This run uses the IHP SG13G2 PDK with a modified .lib file. The gates' delay, capacitance and power values were changed, so the results differ from those of the original IHP SG13G2. The other PDK files (.lef, .gds, wire RC) are unchanged.

==> src/rtl/sdram_arb_pkg.sv <==
// Shared types and default sizing for the two-requester SDRAM arbiter.
package sdram_arb_pkg;

  typedef enum logic [1:0] {
    IDLE = 2'd0,
    OWN0 = 2'd1,
    OWN1 = 2'd2
  } arb_state_t;

  // Requester index; also the payload of each read-tag FIFO entry.
  typedef logic req_id_t;

  localparam int DEF_ADDRW    = 26;
  localparam int DEF_DATAW    = 32;
  localparam int DEF_RD_DEPTH = 8;

endpackage

==> src/rtl/rd_tag_fifo.sv <==
// Records which requester issued each outstanding read so returns can be routed in order.
module rd_tag_fifo
  import sdram_arb_pkg::*;
#(
  parameter int  DEPTH = DEF_RD_DEPTH,
  localparam int AW    = (DEPTH > 1) ? $clog2(DEPTH) : 1
) (
  input  logic          clk,
  input  logic          reset,
  input  logic          push,
  input  req_id_t       push_id,
  input  logic          pop,
  output req_id_t       head,
  output logic          full,
  output logic          empty,
  output logic [AW:0]   count
);

  localparam logic [AW:0] FULL_CNT = (AW+1)'(DEPTH);

  logic [DEPTH-1:0] mem;
  logic [AW-1:0]    wr_ptr, rd_ptr;
  logic             do_push, do_pop;

  assign full    = (count == FULL_CNT);
  assign empty   = (count == '0);
  assign do_push = push & ~full;
  assign do_pop  = pop & ~empty;
  assign head    = mem[rd_ptr];

  // DEPTH is a power of two, so the pointers wrap by plain overflow.
  always_ff @(posedge clk or posedge reset) begin
    if (reset) begin
      wr_ptr <= '0;
      rd_ptr <= '0;
      count  <= '0;
    end else begin
      if (do_push) wr_ptr <= wr_ptr + 1'b1;
      if (do_pop)  rd_ptr <= rd_ptr + 1'b1;
      case ({do_push, do_pop})
        2'b10:   count <= count + 1'b1;
        2'b01:   count <= count - 1'b1;
        default: ;
      endcase
    end
  end

  always_ff @(posedge clk) begin
    if (do_push) mem[wr_ptr] <= push_id;
  end

endmodule

==> src/rtl/sdram_master_arbiter.sv <==
// Round-robin arbiter sharing one Avalon-MM SDRAM master between two requesters,
// with in-order routing of pipelined read returns.
module sdram_master_arbiter
  import sdram_arb_pkg::*;
#(
  parameter int MASTER_ADDRESSWIDTH = DEF_ADDRW,
  parameter int DATAWIDTH           = DEF_DATAW,
  parameter int RD_DEPTH            = DEF_RD_DEPTH
) (
  input  logic                           clk,
  input  logic                           reset,
  input  logic [MASTER_ADDRESSWIDTH-1:0] r0_address,
  input  logic [DATAWIDTH-1:0]           r0_writedata,
  input  logic                           r0_write,
  input  logic                           r0_read,
  output logic                           r0_waitrequest,
  output logic [DATAWIDTH-1:0]           r0_readdata,
  output logic                           r0_readdatavalid,
  input  logic [MASTER_ADDRESSWIDTH-1:0] r1_address,
  input  logic [DATAWIDTH-1:0]           r1_writedata,
  input  logic                           r1_write,
  input  logic                           r1_read,
  output logic                           r1_waitrequest,
  output logic [DATAWIDTH-1:0]           r1_readdata,
  output logic                           r1_readdatavalid,
  output logic [MASTER_ADDRESSWIDTH-1:0] master_address,
  output logic [DATAWIDTH-1:0]           master_writedata,
  output logic                           master_write,
  output logic                           master_read,
  input  logic [DATAWIDTH-1:0]           master_readdata,
  input  logic                           master_readdatavalid,
  input  logic                           master_waitrequest,
  output logic                           busy,
  output logic                           err_unexpected_rdv
);

  localparam int CW = (RD_DEPTH > 1) ? $clog2(RD_DEPTH) : 1;

  arb_state_t state, state_nxt;
  req_id_t    prio, prio_nxt;   // requester favoured on a tie
  req_id_t    owner, tag_head;
  logic       push, tag_full, tag_empty, rdv_hit;
  logic       own_read, own_write, own_wait;
  logic [MASTER_ADDRESSWIDTH-1:0] own_address;
  logic [DATAWIDTH-1:0]           own_writedata;
  logic [CW:0]                    tag_count;

  assign owner         = (state == OWN1);
  assign own_read      = owner ? r1_read      : r0_read;
  assign own_write     = owner ? r1_write     : r0_write;
  assign own_address   = owner ? r1_address   : r0_address;
  assign own_writedata = owner ? r1_writedata : r0_writedata;
  // A full tag FIFO stalls reads only; the stall ignores any same-cycle return.
  assign own_wait      = master_waitrequest | (own_read & tag_full);

  always_comb begin
    state_nxt        = state;
    prio_nxt         = prio;
    push             = 1'b0;
    master_address   = '0;
    master_writedata = '0;
    master_read      = 1'b0;
    master_write     = 1'b0;
    r0_waitrequest   = 1'b1;
    r1_waitrequest   = 1'b1;
    case (state)
      IDLE: begin
        if ((r0_read | r0_write) && (!(r1_read | r1_write) || prio == 1'b0))
          state_nxt = OWN0;
        else if (r1_read | r1_write)
          state_nxt = OWN1;
      end
      OWN0, OWN1: begin
        master_address   = own_address;
        master_writedata = own_writedata;
        master_write     = own_write;
        master_read      = own_read & ~tag_full;
        if (owner) r1_waitrequest = own_wait;
        else       r0_waitrequest = own_wait;
        if ((master_read | master_write) && !master_waitrequest) begin
          state_nxt = IDLE;
          prio_nxt  = ~owner;
          push      = master_read;
        end else if (!own_read && !own_write) begin
          state_nxt = IDLE;
        end
      end
      default: state_nxt = IDLE;
    endcase
  end

  always_ff @(posedge clk or posedge reset) begin
    if (reset) begin
      state              <= IDLE;
      prio               <= 1'b0;
      err_unexpected_rdv <= 1'b0;
    end else begin
      state <= state_nxt;
      prio  <= prio_nxt;
      if (master_readdatavalid && tag_empty) err_unexpected_rdv <= 1'b1;
    end
  end

  rd_tag_fifo #(.DEPTH(RD_DEPTH)) u_tags (
    .clk     (clk),
    .reset   (reset),
    .push    (push),
    .push_id (owner),
    .pop     (master_readdatavalid),
    .head    (tag_head),
    .full    (tag_full),
    .empty   (tag_empty),
    .count   (tag_count)
  );

  assign rdv_hit          = master_readdatavalid & ~tag_empty;
  assign r0_readdatavalid = rdv_hit & (tag_head == 1'b0);
  assign r1_readdatavalid = rdv_hit & (tag_head == 1'b1);
  assign r0_readdata      = master_readdata;
  assign r1_readdata      = master_readdata;
  assign busy             = (state != IDLE) | ~tag_empty;

endmodule

==> config.mk <==
export PLATFORM = ihp-sg13g2
export DESIGN_NAME = sdram_master_arbiter
export DESIGN_NICKNAME = d
export VERILOG_FILES = /design/src/rtl/sdram_arb_pkg.sv /design/src/rtl/rd_tag_fifo.sv /design/src/rtl/sdram_master_arbiter.sv
export SDC_FILE = /design/constraint.sdc
export NUM_CORES = 1
export LEC_CHECK = 0
export ABC_AREA = 1
export BUFFER_PORTS_ARGS = -buffer_cell sg13g2_buf_2
export CAP_MARGIN = 5
export CORE_MARGIN = 20
export CORE_UTILIZATION = 38
export CTS_BUF_LIST = sg13g2_buf_16
export DETAILED_ROUTE_END_ITERATION = 8
export GPL_TIMING_DRIVEN = 0
export LIB_FILES = /design/modified/sg13g2_stdcell_typ_1p20V_25C.lib
export PLACE_DENSITY = 0.87
export SYNTH_ARGS = -nofsm -noshare
export SYNTH_HDL_FRONTEND = slang
export SYNTH_SLANG_ARGS = --single-unit
==> constraint.sdc <==
create_clock -name clk -period 1.5 [get_ports clk]
set_input_delay 0.15 -clock clk [delete_from_list [all_inputs] [get_ports clk]]
set_output_delay 0.15 -clock clk [all_outputs]
set_load 0.01 [all_outputs]
==> ihp-sg13g2_excerpts/config.mk <==
# From ihp-sg13g2/config.mk (excerpt)
# A value set with ?= is a default, which the design's own settings replace.
export DONT_USE_CELLS += \
sg13g2_lgcp_1 \
sg13g2_sighold \
sg13g2_slgcp_1 \
sg13g2_dfrbp_2
export IO_PLACER_V ?= Metal2
export IO_PLACER_H ?= Metal3
export MIN_ROUTING_LAYER    ?= Metal2
export MAX_ROUTING_LAYER    ?= Metal5
==> ihp-sg13g2_excerpts/tech.lef <==
# From ihp-sg13g2/lef/sg13g2_tech.lef (excerpt)
LAYER Metal1
  TYPE ROUTING ;
  DIRECTION HORIZONTAL ;
  PITCH 0.42 ;
  WIDTH 0.16 ;
END Metal1
LAYER Metal2
  TYPE ROUTING ;
  DIRECTION VERTICAL ;
  PITCH 0.48 ;
  WIDTH 0.20 ;
END Metal2
LAYER Metal3
  TYPE ROUTING ;
  DIRECTION HORIZONTAL ;
  PITCH 0.42 ;
  WIDTH 0.20 ;
END Metal3
LAYER Metal4
  TYPE ROUTING ;
  DIRECTION VERTICAL ;
  PITCH 0.48 ;
  WIDTH 0.20 ;
END Metal4
LAYER Metal5
  TYPE ROUTING ;
  DIRECTION HORIZONTAL ;
  PITCH 0.42 ;
  WIDTH 0.20 ;
END Metal5
# From ihp-sg13g2/lef/sg13g2_stdcell.lef (excerpt)
SITE CoreSite
  CLASS CORE ;
  SIZE 0.48 BY 3.78 ;
END CoreSite
==> ihp-sg13g2_excerpts/setRC.tcl <==
# From ihp-sg13g2/setRC.tcl (excerpt)
# kohm/um and pF/um, for estimates until the routed wires are extracted.
set_layer_rc -layer Metal2 -resistance 2.53519E-03 -capacitance 1.69121E-04
set_layer_rc -layer Metal3 -resistance 1.54329E-03 -capacitance 1.82832E-04
set_layer_rc -layer Metal4 -resistance 6.31424E-04 -capacitance 1.66454E-04
set_layer_rc -layer Metal5 -resistance 6.84051E-04 -capacitance 8.57431E-05
set_wire_rc -signal -resistance 2.07259E-03 -capacitance 1.73072E-04
set_wire_rc -clock -resistance 2.48603E-03 -capacitance 1.44812E-04
==> ihp-sg13g2_excerpts/modified/cells.lib <==
/* modified .lib: these are not the original PDK's values */
/* An excerpt, not the whole library; the values are the modified ones that the flow read. It holds,
   for a selection of cell families, the type with the most total area after synthesis of run 1. It
   also covers part of the worst setup path after synthesis of run 1. Some of that path's arcs have
   their delay table, with only the index points near the path's slews and loads. Further tables are
   examples, with their first few index points only. Other cells, attributes and tables are omitted.
   */
/* /design/modified/sg13g2_stdcell_typ_1p20V_25C.lib (modified) */
library (sg13g2_stdcell_typ_1p20V_25C) {
  delay_model : table_lookup;
  capacitive_load_unit (1,pf);
  leakage_power_unit : "1pW";
  time_unit : "1ns";
  voltage_unit : "1V";
  input_threshold_pct_fall : 50;
  input_threshold_pct_rise : 50;
  nom_voltage : 1.2;
  output_threshold_pct_fall : 50;
  output_threshold_pct_rise : 50;
  slew_lower_threshold_pct_fall : 20;
  slew_lower_threshold_pct_rise : 20;
  slew_upper_threshold_pct_fall : 80;
  slew_upper_threshold_pct_rise : 80;
  power_lut_template (POWER_7x7ds1) {
    variable_1 : input_transition_time;
    variable_2 : total_output_net_capacitance;
  }
  lu_table_template (TIMING_DELAY_7x7ds1) {
    variable_1 : input_net_transition;
    variable_2 : total_output_net_capacitance;
  }
  power_lut_template (passive_POWER_7x1ds1) {
    variable_1 : input_transition_time;
  }
  cell (sg13g2_a21oi_1) {
    area : 9.072;
    cell_leakage_power : 267.876;
    pin (Y) {
      direction : "output";
      function : "!((A1*A2)+B1)";
      max_capacitance : 0.3;
      timing () {
        related_pin : "A1";
        timing_sense : negative_unate;
        timing_type : combinational;
        cell_rise (TIMING_DELAY_7x7ds1) {
          index_1 ("0.0186, 0.0966");
          index_2 ("0.001, 0.0234, 0.039");
          values ( \
            "0.0778709, 0.296647, 0.446102", \
            "0.120595, 0.350529, 0.500688" \
          );
        }
      }
    }
    pin (A1) {
      direction : "input";
      capacitance : 0.00289336;
      rise_capacitance : 0.00286648;
      fall_capacitance : 0.00292024;
    }
    pin (A2) {
      direction : "input";
      capacitance : 0.00292751;
      rise_capacitance : 0.00297199;
      fall_capacitance : 0.00288303;
    }
    pin (B1) {
      direction : "input";
      capacitance : 0.00276316;
      rise_capacitance : 0.00283085;
      fall_capacitance : 0.00269548;
    }
  }
  cell (sg13g2_buf_1) {
    area : 7.2576;
    cell_leakage_power : 226.15;
    pin (X) {
      direction : "output";
      function : "A";
      max_capacitance : 0.3;
      timing () {
        related_pin : "A";
        timing_sense : positive_unate;
        timing_type : combinational;
        cell_rise (TIMING_DELAY_7x7ds1) {
          index_1 ("0.0186, 0.0966, 0.174");
          index_2 ("0.0234, 0.039");
          values ( \
            "0.182198, 0.251048", \
            "0.23578, 0.304742", \
            "0.269831, 0.338662" \
          );
        }
      }
      internal_power () {
        related_pin : "A";
        rise_power (POWER_7x7ds1) {
          index_1 ("0.0186, 0.0966");
          index_2 ("0.001, 0.0234");
          values ( \
            "0.00548584, 0.00587944", \
            "0.00522533, 0.00554795" \
          );
        }
      }
    }
    pin (A) {
      direction : "input";
      capacitance : 0.00221812;
      rise_capacitance : 0.00224688;
      fall_capacitance : 0.00218937;
    }
  }
  cell (sg13g2_buf_2) {
    area : 9.072;
    pin (X) {
      direction : "output";
      function : "A";
      max_capacitance : 0.6;
      timing () {
        related_pin : "A";
        timing_sense : positive_unate;
        timing_type : combinational;
        cell_rise (TIMING_DELAY_7x7ds1) {
          index_1 ("0.0966, 0.174, 0.3294");
          index_2 ("0.001, 0.0468");
          values ( \
            "0.147743, 0.260262", \
            "0.186018, 0.300878", \
            "0.241411, 0.362953" \
          );
        }
      }
    }
    pin (A) {
      direction : "input";
      capacitance : 0.00256687;
      rise_capacitance : 0.00260974;
      fall_capacitance : 0.00252401;
    }
  }
  cell (sg13g2_buf_4) {
    area : 14.5152;
    pin (X) {
      direction : "output";
      function : "A";
      max_capacitance : 1.2;
      timing () {
        related_pin : "A";
        timing_sense : positive_unate;
        timing_type : combinational;
        cell_rise (TIMING_DELAY_7x7ds1) {
          index_1 ("0.0186, 0.0966, 0.174");
          index_2 ("0.001, 0.0936");
          values ( \
            "0.111963, 0.231426", \
            "0.177848, 0.299179", \
            "0.224469, 0.349708" \
          );
        }
      }
    }
    pin (A) {
      direction : "input";
      capacitance : 0.00362811;
      rise_capacitance : 0.00378202;
      fall_capacitance : 0.00347421;
    }
  }
  cell (sg13g2_dfrbpq_1) {
    area : 48.9888;
    cell_leakage_power : 781.089;
    pin (Q) {
      direction : "output";
      function : "IQ";
      max_capacitance : 0.3;
      timing () {
        related_pin : "CLK";
        timing_sense : non_unate;
        timing_type : rising_edge;
        cell_rise (TIMING_DELAY_7x7ds1) {
          index_1 ("0.0186, 0.0966");
          index_2 ("0.0234, 0.039");
          values ( \
            "0.212694, 0.254277", \
            "0.249314, 0.291009" \
          );
        }
      }
    }
    pin (CLK) {
      direction : "input";
      capacitance : 0.00268659;
      rise_capacitance : 0.00288027;
      fall_capacitance : 0.00246063;
      internal_power () {
        rise_power (passive_POWER_7x1ds1) {
          index_1 ("0.0186, 0.0966, 0.174");
          values ( \
            "0.00806416, 0.00778216, 0.00780144" \
          );
        }
      }
    }
    pin (D) {
      direction : "input";
      capacitance : 0.00137703;
      rise_capacitance : 0.00136724;
      fall_capacitance : 0.00138683;
    }
    pin (RESET_B) {
      direction : "input";
      capacitance : 0.00493406;
      rise_capacitance : 0.00494369;
      fall_capacitance : 0.00492603;
    }
    ff (IQ,IQN) {
      clear : "RESET_B'";
      clocked_on : "CLK";
      next_state : "D";
    }
  }
  cell (sg13g2_inv_1) {
    area : 5.4432;
    cell_leakage_power : 90.7246;
    pin (Y) {
      direction : "output";
      function : "!(A)";
      max_capacitance : 0.3;
    }
    pin (A) {
      direction : "input";
      capacitance : 0.00309685;
      rise_capacitance : 0.00315274;
      fall_capacitance : 0.00304097;
    }
  }
  cell (sg13g2_inv_4) {
    area : 10.8864;
    pin (Y) {
      direction : "output";
      function : "!(A)";
      max_capacitance : 1.2;
      timing () {
        related_pin : "A";
        timing_sense : negative_unate;
        timing_type : combinational;
        cell_fall (TIMING_DELAY_7x7ds1) {
          index_1 ("0.0966, 0.174");
          index_2 ("0.001, 0.0936");
          values ( \
            "0.0412546, 0.151803", \
            "0.0515147, 0.195599" \
          );
        }
      }
    }
    pin (A) {
      direction : "input";
      capacitance : 0.0121188;
      rise_capacitance : 0.0123361;
      fall_capacitance : 0.0119014;
    }
  }
  cell (sg13g2_nand2_1) {
    area : 7.2576;
    cell_leakage_power : 90.1826;
    pin (Y) {
      direction : "output";
      function : "!(A*B)";
      max_capacitance : 0.3;
      internal_power () {
        related_pin : "B";
        rise_power (POWER_7x7ds1) {
          index_1 ("0.0186, 0.0966, 0.174");
          index_2 ("0.001, 0.0234");
          values ( \
            "0.00122762, 0.00132047", \
            "0.00113161, 0.0012348", \
            "0.00120483, 0.00119599" \
          );
        }
      }
    }
    pin (A) {
      direction : "input";
      capacitance : 0.00259734;
      rise_capacitance : 0.00263488;
      fall_capacitance : 0.0025598;
    }
    pin (B) {
      direction : "input";
      capacitance : 0.00268031;
      rise_capacitance : 0.00278643;
      fall_capacitance : 0.00257418;
    }
  }
  cell (sg13g2_nand2_2) {
    area : 10.8864;
    pin (Y) {
      direction : "output";
      function : "!(A*B)";
      max_capacitance : 0.6;
      timing () {
        related_pin : "A";
        timing_sense : negative_unate;
        timing_type : combinational;
        cell_rise (TIMING_DELAY_7x7ds1) {
          index_1 ("0.0186, 0.0966");
          index_2 ("0.001, 0.0468");
          values ( \
            "0.0222848, 0.0944955", \
            "0.0424794, 0.140994" \
          );
        }
      }
    }
    pin (A) {
      direction : "input";
      capacitance : 0.00503246;
      rise_capacitance : 0.0051158;
      fall_capacitance : 0.00494913;
    }
    pin (B) {
      direction : "input";
      capacitance : 0.00514182;
      rise_capacitance : 0.00535708;
      fall_capacitance : 0.00492655;
    }
  }
  cell (sg13g2_nor2_1) {
    area : 7.2576;
    cell_leakage_power : 173.31;
    pin (Y) {
      direction : "output";
      function : "!(A+B)";
      max_capacitance : 0.3;
      timing () {
        related_pin : "A";
        timing_sense : negative_unate;
        timing_type : combinational;
        cell_rise (TIMING_DELAY_7x7ds1) {
          index_1 ("0.0186, 0.0966");
          index_2 ("0.001, 0.0234, 0.039");
          values ( \
            "0.0503375, 0.2075, 0.315235", \
            "0.0787327, 0.244848, 0.352945" \
          );
        }
      }
    }
    pin (A) {
      direction : "input";
      capacitance : 0.00316231;
      rise_capacitance : 0.00313267;
      fall_capacitance : 0.00319195;
    }
    pin (B) {
      direction : "input";
      capacitance : 0.00303582;
      rise_capacitance : 0.00311248;
      fall_capacitance : 0.00295915;
    }
  }
  cell (sg13g2_o21ai_1) {
    area : 9.072;
    cell_leakage_power : 290.006;
    pin (Y) {
      direction : "output";
      function : "!((A1+A2)*B1)";
      max_capacitance : 0.3;
      timing () {
        related_pin : "A2";
        timing_sense : negative_unate;
        timing_type : combinational;
        cell_fall (TIMING_DELAY_7x7ds1) {
          index_1 ("0.0186, 0.0966, 0.174, 0.3294");
          index_2 ("0.001, 0.0234, 0.039");
          values ( \
            "0.07196, 0.244622, 0.362084", \
            "0.114495, 0.308796, 0.427775", \
            "0.137746, 0.361703, 0.486322", \
            "0.165252, 0.446902, 0.586526" \
          );
        }
      }
    }
    pin (A1) {
      direction : "input";
      capacitance : 0.00323669;
      rise_capacitance : 0.00332561;
      fall_capacitance : 0.00314776;
    }
    pin (A2) {
      direction : "input";
      capacitance : 0.00320698;
      rise_capacitance : 0.00338644;
      fall_capacitance : 0.00302751;
    }
    pin (B1) {
      direction : "input";
      capacitance : 0.00308124;
      rise_capacitance : 0.00316764;
      fall_capacitance : 0.00299485;
    }
  }
  cell (sg13g2_tiehi) {
    area : 7.2576;
    cell_leakage_power : 84.1958;
    pin (L_HI) {
      direction : "output";
      function : "1";
    }
  }
  cell (sg13g2_xnor2_1) {
    area : 14.5152;
    cell_leakage_power : 241.511;
    pin (Y) {
      direction : "output";
      function : "!(A^B)";
      max_capacitance : 0.3;
      timing () {
        related_pin : "A";
        timing_sense : non_unate;
        timing_type : combinational;
        cell_rise (TIMING_DELAY_7x7ds1) {
          index_1 ("0.0186, 0.0966");
          index_2 ("0.001, 0.0234");
          values ( \
            "0.0902975, 0.309449", \
            "0.136017, 0.362848" \
          );
        }
      }
    }
    pin (A) {
      direction : "input";
      capacitance : 0.00708346;
      rise_capacitance : 0.00712527;
      fall_capacitance : 0.00704164;
    }
    pin (B) {
      direction : "input";
      capacitance : 0.00641127;
      rise_capacitance : 0.00643811;
      fall_capacitance : 0.00638443;
    }
  }
}
The following results are with the modified .lib, not the original.
# Word level (Yosys, flattened, before mapping)
# Index checks and enable logic that the tools add are counted.
# word_totals
mem_count	0
latchBits	0
wordCells	79
output_inout_bits	130
mem_bits_rw	0
regBits	22
in_bits	156
mem_bits_ro	0
# op_classes
bitwise_logic	16
reduce_logical	17
n_mux	25
n_lt_le_gt_ge	3
n_mul	0
n_eq_ne	7
div	0
addsub	4
shifts	0
# op_table
op	n
2-to-1 mux 32 bit	2
2-to-1 mux 26 bit	2
2-to-1 mux 1 bit	12
bitwise mux 8 bit	1
less-than comparator 3 x 4 -> 1 bit, second input constant	2
2-to-1 mux 2 bit	4
one-hot mux 4 bit (2 select lines)	1
adder 3 x 1 -> 3 bit, second input constant	2
bitwise AND 1 bit	6
inequality test 3 bit, second input constant	2
logical AND 1 bit	5
inverter 1 bit	5
bitwise OR 1 bit	5
adder 4 x 1 -> 4 bit, second input constant	1
equality test 2 x 1 -> 1 bit, second input constant	2
equality test 2 bit, second input constant	2
equality test 4 bit, second input constant	1
zero test 1 bit	4
zero test 4 bit	1
one-hot mux 2 bit (2 select lines)	1
AND reduction 2 bit	2
nonzero test 2 bit	2
subtractor 4 x 1 -> 4 bit, second input constant	1
binary-select mux 1 bit (select 3 bit)	1
5 further kinds	5

# Longest topological paths before layout
# Gate-level depths: netlist of run 1.
# depth
ltp_word	10
mapped_depth	11
depth_no_buf	11

# By module
# Synthesis of run 1 repeated with hierarchy kept, for this count alone.
# unflattened
cells_unflattened	427
hier_area_um2	4318.3
# modules_own_cells
mod	seq_area_each_um2	cells_per_inst	area_each_um2	n_inst
sdram_master_arbiter	196.0	313	2589.1	1
rd_tag_fifo	881.8	114	1729.1	1

# Worst setup path before layout of run 1
# Ideal clock, no wire load.
# synth_path
path_kind	register -> output
startpoint	register state[1]
endpoint	output master_address[15]
n_path_buf	3
t_arrival_ns	1.177
slack_ns	0.173
path_stages_with_launch	7
required_time_ns	1.350
path_cell_list	dfrbpq_1 -> inv_4 -> nand2_2 -> buf_4 -> buf_1 -> buf_2 -> o21ai_1
# synth_via
elab_chain_cells	3
word_cells_on_any_way	5
cone_classes	eq/ne: 2; mux: 2; reduce/logical: 1
# synth_rtl
element	line	text
from (decl)	sdram_master_arbiter.sv:39	arb_state_t state, state_nxt;
from (signal assigned)	sdram_master_arbiter.sv:98	state <= state_nxt;
equality test 2 bit or equality test 2 x 1 -> 1 bit (tied branches)	sdram_master_arbiter.sv:48, sdram_master_arbiter.sv:66	
2-to-1 mux 26 bit or OR reduction 2 bit (tied branches)	sdram_master_arbiter.sv:51, sdram_master_arbiter.sv:66	
2-to-1 mux 26 bit *	sdram_master_arbiter.sv:66	case (state)
to (decl)	sdram_master_arbiter.sv:26	output logic [MASTER_ADDRESSWIDTH-1:0] master_address,
# Mark *: on every way between the ends. The rest lies on a longest branch, timed or not.

# Worst setup path after layout of run 1
# layout_path
startpoint	register state[0]
endpoint	output master_address[7]
# Same word-level chain as after synthesis.

# Use of the excerpt's cells after synthesis of run 1
# synth_cell_usage
cell	n	total_area_um2
dfrbpq_1	22	1077.8
nand2_1	116	841.9
buf_1	75	544.3
o21ai_1	58	526.2
inv_1	78	424.6
xnor2_1	5	72.6
nor2_1	8	58.1
nand2_2	5	54.4
a21oi_1	3	27.2
buf_2	2	18.1
buf_4	1	14.5
inv_4	1	10.9
tiehi	1	7.3
other types (10)	51	477.2
all cells	426	4155.0

# Cell delays on the worst setup path before layout of run 1
# Ideal clock, no wire load.
# synth_path_start
path_kind	register -> output
launch_clock_arrival_ns	0.0000
# synth_arcs
cell	arc	edge_in_out	input_transition_ns	fanout	load_pF	arc_delay_ns
dfrbpq_1	CLK to Q	rise to rise	0.0000	5	0.0238	0.2052
inv_4	A to Y	rise to fall	0.1007	3	0.0101	0.0528
nand2_2	A to Y	fall to rise	0.0355	1	0.0038	0.0314
buf_4	A to X	rise to rise	0.0313	6	0.0166	0.1428
buf_1	A to X	rise to rise	0.0544	10	0.0328	0.2485
buf_2	A to X	rise to rise	0.2242	10	0.0339	0.2879
o21ai_1	A2 to Y	rise to fall	0.1317	1	0.0100	0.2085
# synth_capture
t_arrival_ns	1.1772
required_time_ns	1.3500
slack_ns	0.1728

The following results are with the modified .lib, not the original.
==> parameters.txt, run 1 <==
Parameter                              Value

Timing
  Max_slew headroom ... 84.33%
  Tightest Pin Transition ... 0.3929 ns
  Portion of the clock cycle consumed by the worst path in the final layout ... 113.0%
  Total count of hold-check failures in the final report ... 0
  Unrepaired setup endpoints after global routing ... true
  Worst setup skew after layout ... 0.001248 ns
  Final worst path period need ... 1.695 ns
  Maximum clock frequency ... 590.0 MHz
  Max-fanout violation count ... 0
  Final max-slew violation count ... 0
  Worst path setup slack after routing ... -0.1950 ns
  Worst hold slack ... 0.2424 ns
  Count of endpoints failing setup in the final report ... 70

Yosys
  Count of synthesis-stage warnings from yosys ... 1
  Cell variety after synth ... 23
  Simple-gate share of the synthesized area ... 33.80%
  Multiplexer share of the synthesized area ... 0%
  Fraction of the yosys area taken by sequential cells ... 25.94%
  Post-Synthesis Cell Area ... 4155 µm²
  Synthesis-stage register bit count ... 22
  Complex-gate fraction of the synthesized area ... 13.62%
  Count of mapped cells out of synthesis ... 426
  Dominant combinational cell family by area after synthesis ... simple AND/OR/NAND/NOR gates
  Xor and xnor fraction of the mapped netlist area ... 1.747%
  Mean instance size in the synthesized netlist ... 9.753 µm²
  Leading register cell type out of synthesis ... dfrbpq_1

Global routing
  Antenna violations before repair ... 0
  Maximum number of pins on one net before global-route repair ... 9
  Via count of the first global-routing pass ... 3511
  Congestion Overflow GR ... 0
  First-pass GRT wire length ... 28120 µm
  Total global-route track usage ... 12.41%

Route
  DRC violation total after the first TritonRoute iteration ... 279
  Total wirelength of the detailed-routed design ... 20560 µm
  Metal4 routed wirelength ... 1364 µm
  Pre-Repair DR Iteration Count ... 4
  Antenna viol nets, final ... 0
  Wire length on Metal3 ... 8851 µm
  Metal2 layer wirelength in the final routing ... 10230 µm
  Detail-routed via count per cell ... 5.139
  Routed length per instance ... 27.82 µm
  Vias after detailed routing ... 3798
  Total DRC errors in the routed layout ... 0

Worst setup path
  Type of origin of the critical path ... flip-flop
  Worst-case register-to-register setup slack ... -0.09 ns
  R2R Path Start ... state[0]
  Crit Path Max Fanout ... 8
  Critical Setup Path Class ... reg -> out
  Critical register-to-register path endpoint ... u_tags.wr_ptr[2]
  Crit end category ... output pin
  Worst EP arrival ... 1.55 ns
  CP Data Required Time ... 1.35 ns
  Worst reg-to-reg path cell count ... 12

Min path
  Worst Hold Path EP ... err_unexpected_rdv
  Min-delay src ... master_readdatavalid
  Worst hold path class ... in -> reg
  Worst hold stages ... 2

Placed design
  Count of buffers from port buffering ... 253
  Setup slack at placement ... -0.6390 ns
  Gpl congestion ... 0.7296
  Placed instance count ... 701
  HPWL Detailed ... 17190 µm

Clock tree
  Number of buffers added to fix hold violations after cts ... 0
  Clock transition at the register clock pins on the worst setup and hold paths after CTS ... 0.03 ns
  TritonCTS buffer count ... 5
  Sink Count ... 22
  Clock tree from TritonCTS ... built
  Clk buf depth ... 2
  Clock Tree Root ... buf_16
  Clock latency on the worst-skew pair ... 0.22 ns
  H-tree Lvls ... 2

Floorplanning
  Floorplan die area ... 20900 µm²
  Core footprint ... 10240 µm²
  Well tap count ... 0
  Die boundary height ... 144.6 µm
  Top-level I/O count ... 286
  Starting density of the core ... 40.59%
  Floorplan die width ... 144.6 µm
  Core Rows ... 26

Finish
  Most used cells in the layout excluding fill and tap cells ... 258 x buf_2, 94 x buf_1, 86 x nand2_1, 79 x inv_1, 58 x o21ai_1
  Nets@finish ... 895
  Layout Area Growth over Synthesis ... 88.56%
  Leading cell type in the layout, fill and taps excluded ... buf_2
  Inserted Diodes ... 0
  Number of non-filler instances in the completed layout ... 739
  Fraction of layout cells with a size suffix above 1 ... 45.06%

Job
  Number of max-capacitance violations reported ... 0

Status
  Failing checks ... setup timing
  Result of the run ... finished, violations left

Pwr
  Power density over the cells ... 557.0 nW/µm²
  LEAKAGE ... 398.4 nW
  Worst ir drop on vdd ... 13.71 mV
==> synthesized netlist by cell type, types with 2 or more instances <==
master | n | share of area (%)
nand2_1 | 116 | 20
inv_1 | 78 | 10
buf_1 | 75 | 13
o21ai_1 | 58 | 13
nand3_1 | 27 | 5.9
dfrbpq_1 | 22 | 26
nand2b_1 | 13 | 2.8
nor2_1 | 8 | 1.4
nand2_2 | 5 | 1.3
xnor2_1 | 5 | 1.7
a21oi_1 | 3 | 0.66
nand4_1 | 3 | 0.79
buf_2 | 2 | 0.44
inv_2 | 2 | 0.35
==> state kept, by name, summed over array words and instances (netlist names) <==
register and count:
err_unexpected_rdv 1, u_tags.count 4, u_tags.rd_ptr 3, u_tags.wr_ptr 3, prio 1, u_tags.mem 8
state 2
==> cell type report <==
type,count,area (µm²)
multi-input cells,244,2161
inverters,81,462.7
clock buffers,5,226.8
tie cells,8,58.06
repair buffers,302,3086
plain buffers,75,747.5
fillers,451,2402
clock inverters,2,10.89
flip-flops and latches,22,1081
==> routing by layer <==
layer,track usage (%),vias up,part of all wire (%)
Metal5,0.2692,-,0.55
Metal2,31.28,1727,50
Metal4,0.5699,4,6.6
Metal1,-,1867,-
Metal3,19.03,200,43
==> where the power goes <==
| part | total [W] | switching [W] | internal (W) |
|---|---|---|---|
| registers | 0.000946 | 0.000138 | 0.000808 |
| clock network | 0.000647 | 0.000180 | 0.000467 |
| logic | 0.00277 | 0.00141 | 0.00136 |
==> stage by stage <==
stage | util, % | setup TNS, ns | instance area (µm²) | power [W]
3_5_place_dp | 64.57 | -20.81 | 6610 | 0.002889
2_1_floorplan | - | 0 | 4206 | 0.001883
4_1_cts | 73.43 | -6.109 | 7517 | 0.004118
6_report | 76.53 | -6.677 | 7835 | 0.004364
5_1_grt | 76.53 | -14.19 | 7835 | 0.004626
3_3_place_gp | 63.51 | -6.633 | 6501 | 0.002749
==> worst max-delay path by stage <==
| stage | startpoint | endpoint | slack [ns] | cells after the start |
|---|---|---|---|---|
| 4_1_cts | state[1] | master_address[16] | -0.18 | 8 |
| 2_1_floorplan | state[1] | master_address[15] | 0.17 | 6 |
| 3_5_place_dp | state[0] | master_address[3] | -0.64 | 10 |
| 6_report | state[0] | master_address[7] | -0.20 | 10 |
| 3_3_place_gp | state[1] | master_address[19] | -0.26 | 7 |
| 5_1_grt | state[0] | master_address[10] | -0.29 | 10 |
==> worst max-delay path, stage by stage (launching register included) <==
cell      delay (ns)
dfrbpq_2        0.20
inv_4           0.05
nand2_2         0.10
inv_4           0.07
buf_8           0.13
buf_16          0.13
buf_16          0.13
buf_16          0.12
nand2_2         0.05
o21ai_1         0.09
buf_2           0.24
==> cell families (layout without fill, tap and decap cells) <==
logic type             count (synthesis)  count (layout)
AND/OR/NAND/NOR                      177             177
buffers and inverters                159             465
other                                  1               8
flip-flops                            22              22
AO/OA/AOI/OAI                         62              62
XOR/XNOR                               5               5
==> repair_timing <==
item,in CTS,in global routing
pin swaps,5,7
hold endpoints to repair,0,0
setup buffers,20,14
setup endpoints to repair,72,77
resized for setup,60,45
Note: power is estimated with default switching activity, not from simulation.
==> inputs of run 2 (changes only) <==
--- a/config.mk
+++ b/config.mk
@@ -10,7 +10,6 @@
 export CAP_MARGIN = 5
 export CORE_MARGIN = 20
 export CORE_UTILIZATION = 38
-export CTS_BUF_LIST = sg13g2_buf_16
 export DETAILED_ROUTE_END_ITERATION = 8
 export GPL_TIMING_DRIVEN = 0
 export LIB_FILES = /design/modified/sg13g2_stdcell_typ_1p20V_25C.lib
The following results are with the modified .lib, not the original.
==> parameters.txt, run 2 (synthesized netlist as in run 1, its figures left out) <==
Parameter                              Value

Status
  Result of the run ... finished, violations left
  Failing checks ... setup timing

Worst setup path
  Worst EP arrival ... 1.63 ns
  Crit Path Max Fanout ... 8
  Type of origin of the critical path ... flip-flop
  Critical Setup Path Class ... reg -> out
  CP Data Required Time ... 1.35 ns
  Critical path's most frequent cell ... buf_16
  Critical-path top delay cell ... buf_2
  Peak per-stage delay on the critical path ... 0.24 ns
  Worst-case register-to-register setup slack ... -0.22 ns
  Crit end category ... output pin
  Cell-by-cell listing of the critical path ... inv_4 -> nand2_2 -> inv_4 -> buf_8 -> buf_16 -> buf_16 -> buf_16 -> nand2_2 -> o21ai_1 -> buf_2

Pwr
  Power density over the cells ... 520.9 nW/µm²
  Worst ir drop on vdd ... 12.30 mV
  LEAKAGE ... 399.6 nW
  Final Total Pwr ... 0.004010 W

Timing
  Setup_tns ... -14.61 ns
  Unrepaired setup endpoints after global routing ... true
  Max-fanout violation count ... 0
  Max_slew headroom ... 84.42%
  Total count of hold-check failures in the final report ... 0
  Worst hold slack ... 0.1520 ns
  Final max-slew violation count ... 0
  Tightest Pin Transition ... 0.3906 ns
  Maximum clock frequency ... 561.8 MHz
  Count of endpoints failing setup in the final report ... 76
  Worst setup skew after layout ... 0.005485 ns
  Portion of the clock cycle consumed by the worst path in the final layout ... 118.7%
  Worst path setup slack after routing ... -0.2799 ns
  Final worst path period need ... 1.780 ns

Finish
  Fraction of layout cells with a size suffix above 1 ... 45.59%
  Inserted Diodes ... 0
  Most used cells in the layout excluding fill and tap cells ... 262 x buf_2, 91 x buf_1, 90 x nand2_1, 76 x inv_1, 58 x o21ai_1
  Leading cell type in the layout, fill and taps excluded ... buf_2
  Layout Area Growth over Synthesis ... 85.28%
  Register name with the most flops ... u_tags.mem
  Max FFs per register ... 8
  Filler cells ... 470
  Top flop regs ... u_tags.mem (8), u_tags.count (4)
  Nets@finish ... 893

Route
  Detail-routed via count per cell ... 5.174
  Routed length per instance ... 28.19 µm
  Wire length on Metal3 ... 8964 µm
  Total DRC errors in the routed layout ... 0
  Antenna viol nets, final ... 0
  Total wirelength of the detailed-routed design ... 20770 µm
  DRC violation total after the first TritonRoute iteration ... 234
  Metal4 routed wirelength ... 1324 µm
  Pre-Repair DR Iteration Count ... 4
  Vias after detailed routing ... 3813
  Metal2 layer wirelength in the final routing ... 10440 µm

Clock tree
  Clock tree from TritonCTS ... built
  TritonCTS buffer count ... 5
  Clock transition at the register clock pins on the worst setup and hold paths after CTS ... 0.07 ns
  Clock latency on the worst-skew pair ... 0.32 ns
  Clock Tree Root ... buf_4
  H-tree Lvls ... 2
  Number of buffers added to fix hold violations after cts ... 0
  Clk buf depth ... 2
  Sink Count ... 22

Floorplanning
  Well tap count ... 0
  Core footprint ... 10240 µm²
  Starting density of the core ... 40.59%
  Floorplan die area ... 20900 µm²
  Core Rows ... 26
  Floorplan die width ... 144.6 µm
  Die boundary height ... 144.6 µm
  Top-level I/O count ... 286

Global routing
  Maximum number of pins on one net before global-route repair ... 9
  Antenna violations before repair ... 0
  Congestion Overflow GR ... 0
  Total global-route track usage ... 12.65%
  First-pass GRT wire length ... 28710 µm
  Via count of the first global-routing pass ... 3590

Placed design
  Gpl congestion ... 0.7296
  HPWL Detailed ... 17190 µm
  Count of buffers from port buffering ... 253

Min path
  Worst hold path class ... in -> reg

Job
  Number of max-capacitance violations reported ... 0
## run 2: changes by cell type in the layout (fill, tap and decap cells not counted), sizes merged
cell	delta
inv	-2
## run 2: area by class of cell
class / count / area (µm²) / share of cell area (%)
clock buffers: 7 / 90.72 / 1.178
plain buffers: 74 / 740.3 / 9.616
repair buffers: 301 / 3110 / 40.40
tie cells: 8 / 58.06 / 0.7542
multi-input cells: 244 / 2150 / 27.93
inverters: 81 / 464.5 / 6.033
flip-flops and latches: 22 / 1085 / 14.09
## run 2: critical path: cells and delay by family (launching register included)
kind / cells / cell delay, ns
compound gates: 1 / 0.10
buf+inv: 7 / 0.85
flops: 1 / 0.21
simple gates: 2 / 0.14
## run 2: per-stage QoR
| stage | setup slack, ns | instances | cell area, µm² | util [%] |
|---|---|---|---|---|
| after floorplan | 0.1729 | 433 | 4206 | - |
| after global placement | -0.2562 | 686 | 6501 | 63.51 |
| after detailed placement | -0.6390 | 701 | 6610 | 64.57 |
| after CTS | -0.2816 | 731 | 7542 | 73.68 |
| after global routing | -0.3879 | 737 | 7699 | 75.20 |
| final | -0.2799 | 737 | 7699 | 75.20 |
## run 2: per-layer routing
layer | part of all wire, % | global-route usage, %
Metal2 | 50 | 32.20
Metal3 | 43 | 19.10
Metal4 | 6.4 | 0.8987
Metal5 | 0.22 | 0.1178
## run 2: final timing paths
check | end | cells after the start | from
max in group asynchronous | prio | 4 | reset
worst min register to register | u_tags.mem[2] | 2 | u_tags.mem[2]
worst max-delay path | master_address[3] | 10 | state[0]
worst min-delay path | err_unexpected_rdv | 2 | master_readdatavalid
min in group asynchronous | u_tags.wr_ptr[1] | 3 | reset
worst max register to register | u_tags.mem[7] | 13 | state[1]
## run 2: timing repair
| item | CTS | global route |
|---|---|---|
| setup buffers | 25 | 10 |
| cloned | 0 | 0 |
| resized for setup | 93 | 19 |
| endpoints found under the hold margin | 0 | 0 |
| pin swaps | 7 | 7 |
| endpoints found under the setup margin | 73 | 81 |
## run 2: report_power, final
part           internal (W)  total, W  switching [W]
sequential         0.000806  0.000946       0.000140
clock              0.000141  0.000269       0.000127
combinational       0.00137   0.00280        0.00142
